$ cat src/rtl/game_state_ctrl.sv
// Pac-Man game-flow controller: pac/ghost collisions, lives, respawn delay, win and game-over.
// Optional GAME_STATE_PAUSE_EN adds a `pause` input that freezes GAME and the RESUME countdown.
//
// state  | meaning
// INIT   | hold sprites/map/score in reset, reload lives, wait for start
// GAME   | normal play, collisions resolved each cycle
// RESUME | respawn delay after a lost life, sprites held at spawn
// OVER   | no lives left, wait for start to drop
// WIN    | map cleared, wait for start to drop
module game_state_ctrl #(
    parameter int NUM_GHOSTS    = 2,
    parameter int X_W           = 6,
    parameter int Y_W           = 5,
    parameter int PILL_W        = 33,
    parameter int PEL_W         = 10,
    parameter int LIVES_INIT    = 3,
    parameter int RESUME_CYCLES = 250000000
) (
    input  logic                       CLOCK_50,
    input  logic                       reset_n,
    input  logic                       start,
`ifdef GAME_STATE_PAUSE_EN
    input  logic                       pause,
`endif
    input  logic [X_W-1:0]             pac_x,
    input  logic [Y_W-1:0]             pac_y,
    input  logic [NUM_GHOSTS*X_W-1:0]  ghost_x,
    input  logic [NUM_GHOSTS*Y_W-1:0]  ghost_y,
    input  logic [PILL_W-1:0]          pill_count,
    input  logic [PEL_W-1:0]           pellets_left,
    output logic [2:0]                 lives,
    output logic [2:0]                 state,
    output logic                       sprite_reset,
    output logic                       map_wr_reset,
    output logic                       score_reset,
    output logic                       ghost_enable,
    output logic [NUM_GHOSTS-1:0]      ghost_eaten,
    output logic                       life_lost
);

    localparam int CNT_W = $clog2(RESUME_CYCLES);

    typedef enum logic [2:0] {
        S_INIT   = 3'd0,
        S_GAME   = 3'd1,
        S_RESUME = 3'd2,
        S_OVER   = 3'd3,
        S_WIN    = 3'd4
    } state_t;

    state_t                st;
    logic [CNT_W-1:0]      cnt;
    logic [NUM_GHOSTS-1:0] hit;
    logic [NUM_GHOSTS-1:0] hit_q;
    logic [NUM_GHOSTS-1:0] evt;
    logic                  paused;

`ifdef GAME_STATE_PAUSE_EN
    assign paused = pause;
`else
    assign paused = 1'b0;
`endif

    always_comb begin
        hit = '0;
        for (int i = 0; i < NUM_GHOSTS; i++) begin
            hit[i] = (ghost_x[i*X_W +: X_W] == pac_x) && (ghost_y[i*Y_W +: Y_W] == pac_y);
        end
    end

    // Only the first cycle of an overlap is an event, so a lingering ghost costs one life.
    assign evt   = hit & ~hit_q;
    assign state = st;

    always_ff @(posedge CLOCK_50 or negedge reset_n) begin
        if (!reset_n) begin
            st           <= S_INIT;
            lives        <= 3'(LIVES_INIT);
            cnt          <= '0;
            hit_q        <= '0;
            sprite_reset <= 1'b1;
            map_wr_reset <= 1'b1;
            score_reset  <= 1'b1;
            ghost_enable <= 1'b0;
            ghost_eaten  <= '0;
            life_lost    <= 1'b0;
        end else begin
            ghost_eaten <= '0;
            life_lost   <= 1'b0;
            case (st)
                S_INIT: begin
                    hit_q        <= '0;
                    lives        <= 3'(LIVES_INIT);
                    sprite_reset <= 1'b1;
                    map_wr_reset <= 1'b1;
                    score_reset  <= 1'b1;
                    ghost_enable <= 1'b0;
                    if (start) begin
                        st           <= S_GAME;
                        sprite_reset <= 1'b0;
                        map_wr_reset <= 1'b0;
                        score_reset  <= 1'b0;
                        ghost_enable <= 1'b1;
                    end
                end
                S_GAME: begin
                    sprite_reset <= 1'b0;
                    map_wr_reset <= 1'b0;
                    score_reset  <= 1'b0;
                    if (paused) begin
                        ghost_enable <= 1'b0;
                    end else begin
                        ghost_enable <= 1'b1;
                        hit_q        <= hit;
                        if (pellets_left == '0) begin
                            st           <= S_WIN;
                            hit_q        <= '0;
                            ghost_enable <= 1'b0;
                            map_wr_reset <= 1'b1;
                        end else if (|evt && pill_count != '0) begin
                            ghost_eaten <= evt;
                        end else if (|evt) begin
                            life_lost    <= 1'b1;
                            hit_q        <= '0;
                            ghost_enable <= 1'b0;
                            map_wr_reset <= 1'b1;
                            if (lives > 3'd1) begin
                                st           <= S_RESUME;
                                lives        <= lives - 3'd1;
                                cnt          <= CNT_W'(RESUME_CYCLES - 1);
                                sprite_reset <= 1'b1;
                            end else begin
                                st    <= S_OVER;
                                lives <= 3'd0;
                            end
                        end
                    end
                end
                S_RESUME: begin
                    hit_q        <= '0;
                    sprite_reset <= 1'b1;
                    map_wr_reset <= 1'b0;
                    score_reset  <= 1'b0;
                    ghost_enable <= 1'b0;
                    if (!paused) begin
                        if (cnt == '0) begin
                            st           <= S_GAME;
                            sprite_reset <= 1'b0;
                            ghost_enable <= 1'b1;
                        end else begin
                            cnt <= cnt - 1'b1;
                        end
                    end
                end
                S_OVER, S_WIN: begin
                    hit_q        <= '0;
                    sprite_reset <= 1'b0;
                    map_wr_reset <= 1'b1;
                    score_reset  <= 1'b0;
                    ghost_enable <= 1'b0;
                    if (!start) begin
                        st           <= S_INIT;
                        lives        <= 3'(LIVES_INIT);
                        sprite_reset <= 1'b1;
                        score_reset  <= 1'b1;
                    end
                end
                default: st <= S_INIT;
            endcase
        end
    end

endmodule

$ cat config.mk
export PLATFORM = asap7
export DESIGN_NAME = game_state_ctrl
export DESIGN_NICKNAME = d
export VERILOG_FILES = /design/src/rtl/game_state_ctrl.sv
export SDC_FILE = /design/constraint.sdc
export NUM_CORES = 1
export LEC_CHECK = 0
export BUFFER_PORTS_ARGS = -buffer_cell BUFx4_ASAP7_75t_R
export CAP_MARGIN = 20
export CORE_ASPECT_RATIO = 1.25
export CORE_MARGIN = 1
export CORE_UTILIZATION = 55
export CORNER = BC
export DETAILED_ROUTE_END_ITERATION = 8
export MAX_ROUTING_LAYER = M5
export PLACE_DENSITY = 0.83
export SETUP_SLACK_MARGIN = 20.0
export SLEW_MARGIN = 25
export SYNTH_ARGS = -nofsm -noshare
export SYNTH_HDL_FRONTEND = slang
export SYNTH_SLANG_ARGS = --single-unit
$ cat constraint.sdc
# times in ps, capacitances in fF
create_clock -name CLOCK_50 -period 294 [get_ports CLOCK_50]
set_input_delay 14.7 -clock CLOCK_50 [delete_from_list [all_inputs] [get_ports CLOCK_50]]
set_output_delay 14.7 -clock CLOCK_50 [all_outputs]
set_load 2 [all_outputs]
=== After elaboration in Yosys (flattened, before gate mapping) ===
Cells that the tools add are included.

* Word-level logic and storage cells: 101
* Flip-flop bits (word level): 43
* Bits of input ports: 79
* Output and inout port bits: 13

* Add/subtract/negate cells: 2
* Reductions and logical operators: 21
* Eq/ne operators: 18
* Bitwise logic cells: 2
* $lt $le $gt $ge: 1
* Multiplexer cells: 47

{| class="wikitable"
|+ Operators by type and width
! cell !! count
|-
| two-way mux 28 bit || 5
|-
| case mux 28 bit (2 select lines) || 1
|-
| two-way mux 3 bit || 11
|-
| nonzero test 33 bit || 1
|-
| logical NOT 28 bit || 1
|-
| subtractor 28 x 1 -> 28 bit (second input constant) || 1
|-
| two-way mux 1 bit || 17
|-
| inequality test 2 bit (second input constant) || 8
|-
| == test 6 bit || 2
|-
| two-way mux 2 bit || 6
|-
| case mux 3 bit (4 select lines) || 1
|-
| == test 5 bit || 2
|-
| logical NOT 10 bit || 1
|-
| AND reduction 5 bit || 2
|-
| case mux 3 bit (3 select lines) || 1
|-
| case mux 1 bit (4 select lines) || 2
|-
| == test 3 x 2 -> 1 bit (second input constant) || 2
|-
| inequality test 3 bit (second input constant) || 2
|-
| AND reduction 6 bit || 1
|-
| nonzero test 2 bit || 3
|-
| nonzero test 3 bit || 2
|-
| OR reduction 2 bit || 3
|-
| case mux 2 bit (2 select lines) || 1
|-
| nonzero test 4 bit || 1
|-
| 12 further kinds || 14
|}

=== Logic depth before layout (Yosys ltp) ===
Gate-level depths: netlist of run 1.

* Depth in word-level cells: 8
* Gate-level depth with buffers: 10
* Depth with buffers taken out: 7

=== Worst setup path after synthesis of run 1 ===
Ideal clock, no wire load.

* Kind: register -> register
* Start point: register cnt[9]
* End point: register cnt[24]
* Cell stages (with the launch flop): 10
* Clock period less this slack: 248.0 ps
* Library setup time: 14.6 ps
* Arrival: 233.4 ps
* Slack: 46.0 ps
* Buffers on the path: 2
* Cells stage by stage: DFFASRHQNx1 > AND5x2 > AND4x1 > AND5x2 > NOR2x2 > AO21x1 > BUFx6f > BUFx6f > OAI21x1 > AO21x2

* Cells in the longest elaborated chain, start to end: 3
* Elaborated cells on any way between the ends: 6
* Those cells by class: 1 x add/sub; 1 x eq/ne; 2 x mux; 2 x reduce/logical

{| class="wikitable"
|+ RTL lines
! element !! RTL line !! RTL
|-
| start: declaration || 52 || <nowiki>logic [CNT_W-1:0] cnt;</nowiki>
|-
| start signal: assignment || 130 || <nowiki>cnt <= CNT_W'(RESUME_CYCLES - 1);</nowiki>
|-
| start signal: assignment || 151 || <nowiki>cnt <= cnt - 1'b1;</nowiki>
|-
| subtractor 28 x 1 -> 28 bit / logical NOT 28 bit (equally long branches) || 151, 146 ||
|-
| two-way mux 28 bit / inequality test 2 bit (equally long branches) || - ||
|-
| case mux 28 bit (2 select lines) / AND reduction 6 bit (equally long branches) || - ||
|}

Parallel ways exist; a longest one is shown, timed or not. The select of a mux whose other input is x is not followed.
A chain may end at the register's enable or synchronous reset.

=== Final worst setup path of run 1 ===
* Start point: register cnt[1]
* End point: register cnt[14]

The elaborated chain is that of the path after synthesis.

==> results of run 1 <==
-- layer usage --
layer	vias up	wire [µm]	GRT usage, %
M1	1421	-	-
M2	1963	310	19.6
M3	217	508	21.5
M4	51	103	4.70
M5	0	41	3.01
M6	0	0	-
M7	-	0	-
-- kinds of logic after synthesis --
group / after synthesis / synth area share (%)
other cells: 1 / 0.0959
simple gates: 123 / 26.9
flops: 43 / 35.8
compound gates: 89 / 21.0
buf+inv: 56 / 7.45
xor+xnor: 25 / 8.79
-- final cells by class --
type / count / area [µm²]
inverter: 41 / 1.79
sequential: 43 / 16.3
multi-input combinational: 237 / 25.9
tie: 43 / 1.88
tap: 74 / 2.16
clock inverter: 1 / 0.0729
clock buffer: 7 / 0.773
timing repair buffer: 105 / 10.5
fill: 425 / 21.6
-- cells in the final DEF, fill, tap and decap left out, types with 2 or more instances in the layout --
cell type    count
BUFx4           91
DFFASRHQNx1     43
TIEHIx1         43
INVx1           41
AND3x1          27
XNOR2x2         25
AO21x1          25
OA21x2          23
AND4x1          16
OR3x1           13
NAND2x1         12
OR4x1           12
AND2x2          12
OAI21x1         12
AOI21x1         10
BUFx2           10
NOR2x1           8
BUFx3            8
AND5x1           6
OR2x2            6
OA211x2          4
OAI22x1          4
AO21x2           4
OA22x2           3
NAND3x1          3
AND5x2           2
AND2x4           2
-- metrics by stage --
stage | cell area, µm² | cells
final | 59.3 | 551
after global routing | 59.3 | 551
after CTS | 59.3 | 551
after detailed placement | 58.1 | 538
after global placement | 58.1 | 538
after floorplan | 47.4 | 379
-- how the worst max path moves through the flow --
stage | startpoint | end | slack, ps | cells after the start
global route | cnt[1] | cnt[11] | 22 | 8
CTS | cnt[1] | cnt[11] | 27 | 8
floorplan | cnt[9] | cnt[24] | 46 | 9
detailed placement | cnt[1] | cnt[11] | 33 | 8
global placement | cnt[1] | cnt[11] | 35 | 8
finish | cnt[1] | cnt[14] | 26 | 8
-- flip-flops by register name (all words and copies together) (netlist names) --
signal	cells
cnt	28
ghost_eaten	2
ghost_enable	1
hit_q	2
life_lost	1
lives	3
map_wr_reset	1
score_reset	1
sprite_reset	1
state	3
-- critical path, cell delays in order, from the launching register on --
cell and delay, ps:
DFFASRHQNx1 53, AND3x1 29, AND4x1 36, AND5x2 39, NOR2x2 10, AO21x1 19, BUFx4f 27, AO21x1 26
OAI21x1 6
-- power groups by stage --
stage	Combinational, mW	Clock (mW)	Sequential [mW]
floorplan	0.439	0	0.253
global placement	0.512	0	0.263
detailed placement	0.516	0	0.264
CTS	0.519	0.138	0.259
global route	0.542	0.144	0.261
finish	0.521	0.137	0.259
-- repair_timing --
action / in CTS / in global routing
hold buffers: 5 / 0
setup buffers: 0 / 0
setup endpoints to repair: 0 / 5
gates resized for setup: 0 / 2
endpoints found under the hold margin: 40 / 0
-- cell usage after synthesis, drive strengths merged (3+ instances only) --
| cell type | n |
|---|---|
| OAI21 | 12 |
| BUF | 15 |
| AND2 | 14 |
| NAND3 | 3 |
| NOR2 | 9 |
| OR2 | 6 |
| NAND2 | 12 |
| OR3 | 14 |
| OA211 | 4 |
| AND5 | 8 |
| DFFASRHQN | 43 |
| AND3 | 27 |
| OAI22 | 4 |
| AOI21 | 10 |
| INV | 41 |
| XNOR2 | 25 |
| AND4 | 16 |
| OA22 | 3 |
| OR4 | 12 |
| AO21 | 29 |
| OA21 | 23 |
==> summary.txt, run 1 <==
STA
  • RSZ-0062 raised after global routing: no
  • Measured slew at the worst slew-check pin: between 80 and 90 ps
  • Hold slack: 12.0 ps
  • Crit path time final: 268 ps
  • Rel. slew slack: 74.7%
  • Setup TNS: 0 ps
  • Fin crit share: 91.0%
  • Hold Violations, Final: 0
  • Layout Skew: approximately 6 ps
  • Setup ws final: 26.3 ps
  • Setup violators final: 0
  • Slew Limit Fails: 0
  • Achievable Freq: 3.74 GHz

Pwr
  • Combinational share of power: around 57%
  • PnR Total Power: 0.917 mW
  • Peak VDD IR: 0.00424 V
  • Seq pwr share: about 28%
  • Static Leak: between 30 and 40 nW
  • Sw frac: 40.4%
  • Pwr per Cell Area: 15500 nW/µm²
  • Clock power share: 14.9%
  • Net Switching: 0.370 mW
  • Internal power: 0.546 mW

Logic synthesis
  • Share of the synthesized area in the top cell type: a little over a third
  • Mean post-synth cell area: 0.135 µm²
  • Largest cells by area after synthesis: DFFASRHQNx1 36%, XNOR2x2 8.8%, AND3x1 5.2%
  • Post-synthesis cell area: 45.6 µm²
  • Synth warnings: 1
  • Post-Synthesis Cells: 337
  • Sequential-to-total area share from yosys stat: 35.8%
  • Netlist cell types: 36
  • Synthesized flop and latch total: 43
  • Top FF cell, synth: DFFASRHQNx1
  • Ys async rst share: 100%
  • Area leader, netlist: DFFASRHQNx1

Clock tree
  • CTS Buffer Depth: 2
  • Insertion delay to the later sink of the worst-skew pair: around 42 ps
  • CTS tree: built
  • H-tree depth: 2
  • Clk slew on worst S/H paths: 33 ps
  • Root Buffer: BUFx2
  • CTS Buf Count: 5
  • CTS Sinks: 43

Floorplanning
  • Initial Utilization: 56.3%
  • Die area: approximately 120 µm²
  • Core Footprint: a little over 80 µm²
  • IO Pins: 92
  • Die height: 12.2 µm
  • Std cell rows: 37
  • DIE WIDTH: 10.1 µm

Critical path
  • Data arrival, critical path: a little under 300 ps
  • FF-to-FF Start: cnt[1]
  • FF-to-FF path depth: 8
  • RR Endpoint: cnt[14]
  • Worst path required time: 321 ps
  • Largest fanout on the critical path: 27
  • Kind of critical path: register to register
  • Startpoint Class: register
  • CP Capture Type: register
  • R2R Setup Slk: 26 ps

Placement
  • Final estimated routing congestion in global placement: 0.651
  • PortBufs: 91
  • Pre-CTS setup slack: 33.4 ps
  • Post-detail-place hpwl: 778 µm

Finish
  • Share of cells above drive strength 1: 41.3%
  • N_diodes: 0
  • Nets@finish: 555
  • Final core utilization: 73.3%
  • P&R area growth vs syn: 30.1%

Detailed routing
  • ANT nets after route: 0
  • Routed len/inst: around 1.7 µm
  • WL final: 964 µm
  • DR vias: between 3000 and 4000
  • Pre-Repair DR Iteration Count: 4
  • # DRC: 0
  • Drt initial violations: 99
  • Drt via density: 6.63

Hold path
  • Hold Path Sink: state[2]
  • HP Class: input port to register
  • Hold depth: 4
  • Hold Startpoint: pellets_left[4]

GRT
  • All-Layer GR Usage: between 10% and 20%
  • Vias in the first global route: 3639
  • Grt ovf: 0
  • First-pass GRT wire length: approximately 1600 µm
  • Largest net degree at the start of global routing: 28

Run
  • Max-cap violations: 0

Status
  • Status: completed
(Power assumes the default switching activity.)
==> run 2: changes to the inputs <==
CORE_MARGIN = 1.5   (was 1)
REMOVE_ABC_BUFFERS = 1   (was unset)
==> summary.txt, run 2 (synthesis results as in run 1) <==
Status
  • Status: completed

Floorplanning
  • Die area: 147 µm² (+19%)
  • Die height: 13.2 µm (+8.2%)
  • Core Footprint: 80.9 µm² (unchanged)
  • Std cell rows: 37 (unchanged)
  • Initial Utilization: 56.3% (unchanged)
  • DIE WIDTH: 11.1 µm (+9.9%)
  • IO Pins: 92 (unchanged)

Critical path
  • CP Cell Sequence: AND5x2 -> AND4x1 -> AND5x2 -> NOR2x2 -> AO21x1 -> BUFx6f -> OA21x2 -> OAI22x1
  • CP peak stage delay: 65 ps (+12 ps)
  • Startpoint Class: register
  • Largest fanout on the critical path: 27 (unchanged)
  • Most frequent CP cell: AND5x2
  • Crit. Startpoint: cnt[8]
  • CP Capture Type: register
  • Data arrival, critical path: 295 ps (about the same)
  • FF-to-FF Start: cnt[8]
  • Critical path's slowest cell: DFFASRHQNx1
  • Worst path required time: 321 ps (about the same)
  • R2R Setup Slk: 26 ps (about the same)
  • Kind of critical path: register to register

Pwr
  • Pwr per Cell Area: 15400 nW/µm² (-0.36%)
  • PnR Total Power: 0.910 mW (-0.68%)
  • Peak VDD IR: 0.00413 V (-2.8%)
  • Static Leak: 34.2 nW (-0.94%)

Clock tree
  • CTS Buffer Depth: 2 (unchanged)
  • Postcts setup bufs: 0 (unchanged)
  • Insertion delay to the later sink of the worst-skew pair: 41 ps (about the same)
  • CTS tree: built
  • Clk slew on worst S/H paths: 29 ps (-3 ps)
  • CTS Buf Count: 5 (unchanged)
  • CTS Sinks: 43 (unchanged)
  • Root Buffer: BUFx2
  • H-tree depth: 2 (unchanged)

Finish
  • Most flops, register: cnt
  • P&R area growth vs syn: 29.6%
  • Most frequent cells in the layout: 91 x BUFx4, 43 x DFFASRHQNx1, 43 x TIEHIx1, 41 x INVx1, 27 x AND3x1
  • N_diodes: 0 (unchanged)
  • Share of cells above drive strength 1: 41.1% (-0.25 points)
  • Most common cell after layout, fill and taps aside: BUFx4
  • Largest register FFs: 28 (unchanged)
  • Nets@finish: 553 (-0.36%)
  • Final core utilization: 73.0% (-0.23 points)

Placement
  • PortBufs: 91 (unchanged)
  • Final estimated routing congestion in global placement: 0.620 (-4.8%)
  • Post-detail-place hpwl: 823 µm (+5.8%)

Detailed routing
  • DR vias: 3626 (-0.71%)
  • # DRC: 0 (unchanged)
  • Pre-Repair DR Iteration Count: 4 (unchanged)
  • ANT nets after route: 0 (unchanged)
  • Drt initial violations: 94 (-5.1%)
  • Drt via density: 6.60 (-0.35%)
  • WL final: 999 µm (+3.6%)
  • Routed len/inst: 1.82 µm (+4.0%)

STA
  • Slew Limit Fails: 0 (unchanged)
  • Hold slack: 5.39 ps (-6.64 ps)
  • Rel. slew slack: 60.0% (-15 points)
  • Layout Skew: 4.02 ps (-1.99 ps)
  • Crit path time final: 268 ps (+0.279 ps)
  • Fin crit share: 91.1% (+0.095 points)
  • Achievable Freq: 3.73 GHz (-0.10%)
  • RSZ-0062 raised after global routing: no
  • Setup violators final: 0 (unchanged)
  • Measured slew at the worst slew-check pin: 128 ps (+47.3 ps)
  • Hold Violations, Final: 0 (unchanged)

GRT
  • Vias in the first global route: 3550 (-2.4%)
  • All-Layer GR Usage: 10.9% (-2.2 points)
  • Largest net degree at the start of global routing: 39 (+39%)
  • Grt ovf: 0 (unchanged)
  • First-pass GRT wire length: 1620 µm (about the same)

Run
  • Max-cap violations: 0 (unchanged)

Hold path
  • HP Class: input port to async pin
[run 2: cell count changes in the layout (fill, tap and decap cells not counted), sizes merged]
cell  previous run  this run
BUF            112       110
[run 2: worst max-delay path, delay by kind of cell (launching register included)]
family	cells	cell delay (ps)
AND/OR/NAND/NOR	4	107
AO/OA/AOI/OAI	3	51
buffers and inverters	1	20
flip-flops	1	65
[run 2: stage by stage]
stage | TNS, ps | worst slack (ps) | cells | cell area, µm²
after global routing | 0 | 21.9 | 549 | 59.1
after floorplan | -457 | -25.0 | 364 | 45.8
after detailed placement | 0 | 39.6 | 536 | 57.9
after global placement | 0 | 42.0 | 536 | 57.9
after CTS | 0 | 34.7 | 549 | 59.1
final | 0 | 26.1 | 549 | 59.1
[run 2: path summary, 6_finish.rpt]
check / to / cells after the start
setup / recovery: cnt[11] / 8
hold / removal: map_wr_reset / 4
hold reg to reg: hit_q[0] / 1
min in group CLOCK_50: state[2] / 4
setup reg to reg: cnt[11] / 8
max in group asynchronous: cnt[17] / 5
[run 2: routing by layer]
metal | routed length (µm) | GRT usage, % | up-vias
M7 | 0 | - | -
M6 | 0 | - | 0
M5 | 57 | 3.63 | 0
M4 | 126 | 4.50 | 45
M3 | 514 | 17.8 | 236
M2 | 301 | 15.0 | 1928
M1 | - | - | 1417
[run 2: area by class of cell]
class,count,area (µm²)
tie,43,1.88
tap,74,2.16
fill,423,21.8
inverter,41,1.79
multi-input combinational,237,25.9
sequential,43,16.3
timing repair buffer,103,10.3
clock buffer,7,0.714
clock inverter,1,0.0875
[run 2: repair_timing]
| action | CTS | global route |
|---|---|---|
| gates resized for setup | 0 | 0 |
| hold buffers | 5 | 0 |
| hold endpoints to repair | 44 | 0 |
[run 2: power by group]
group	switching [mW]	internal, mW	total, mW
Clock	0.0736	0.0560	0.130
Sequential	0.0396	0.220	0.260
Combinational	0.257	0.264	0.521
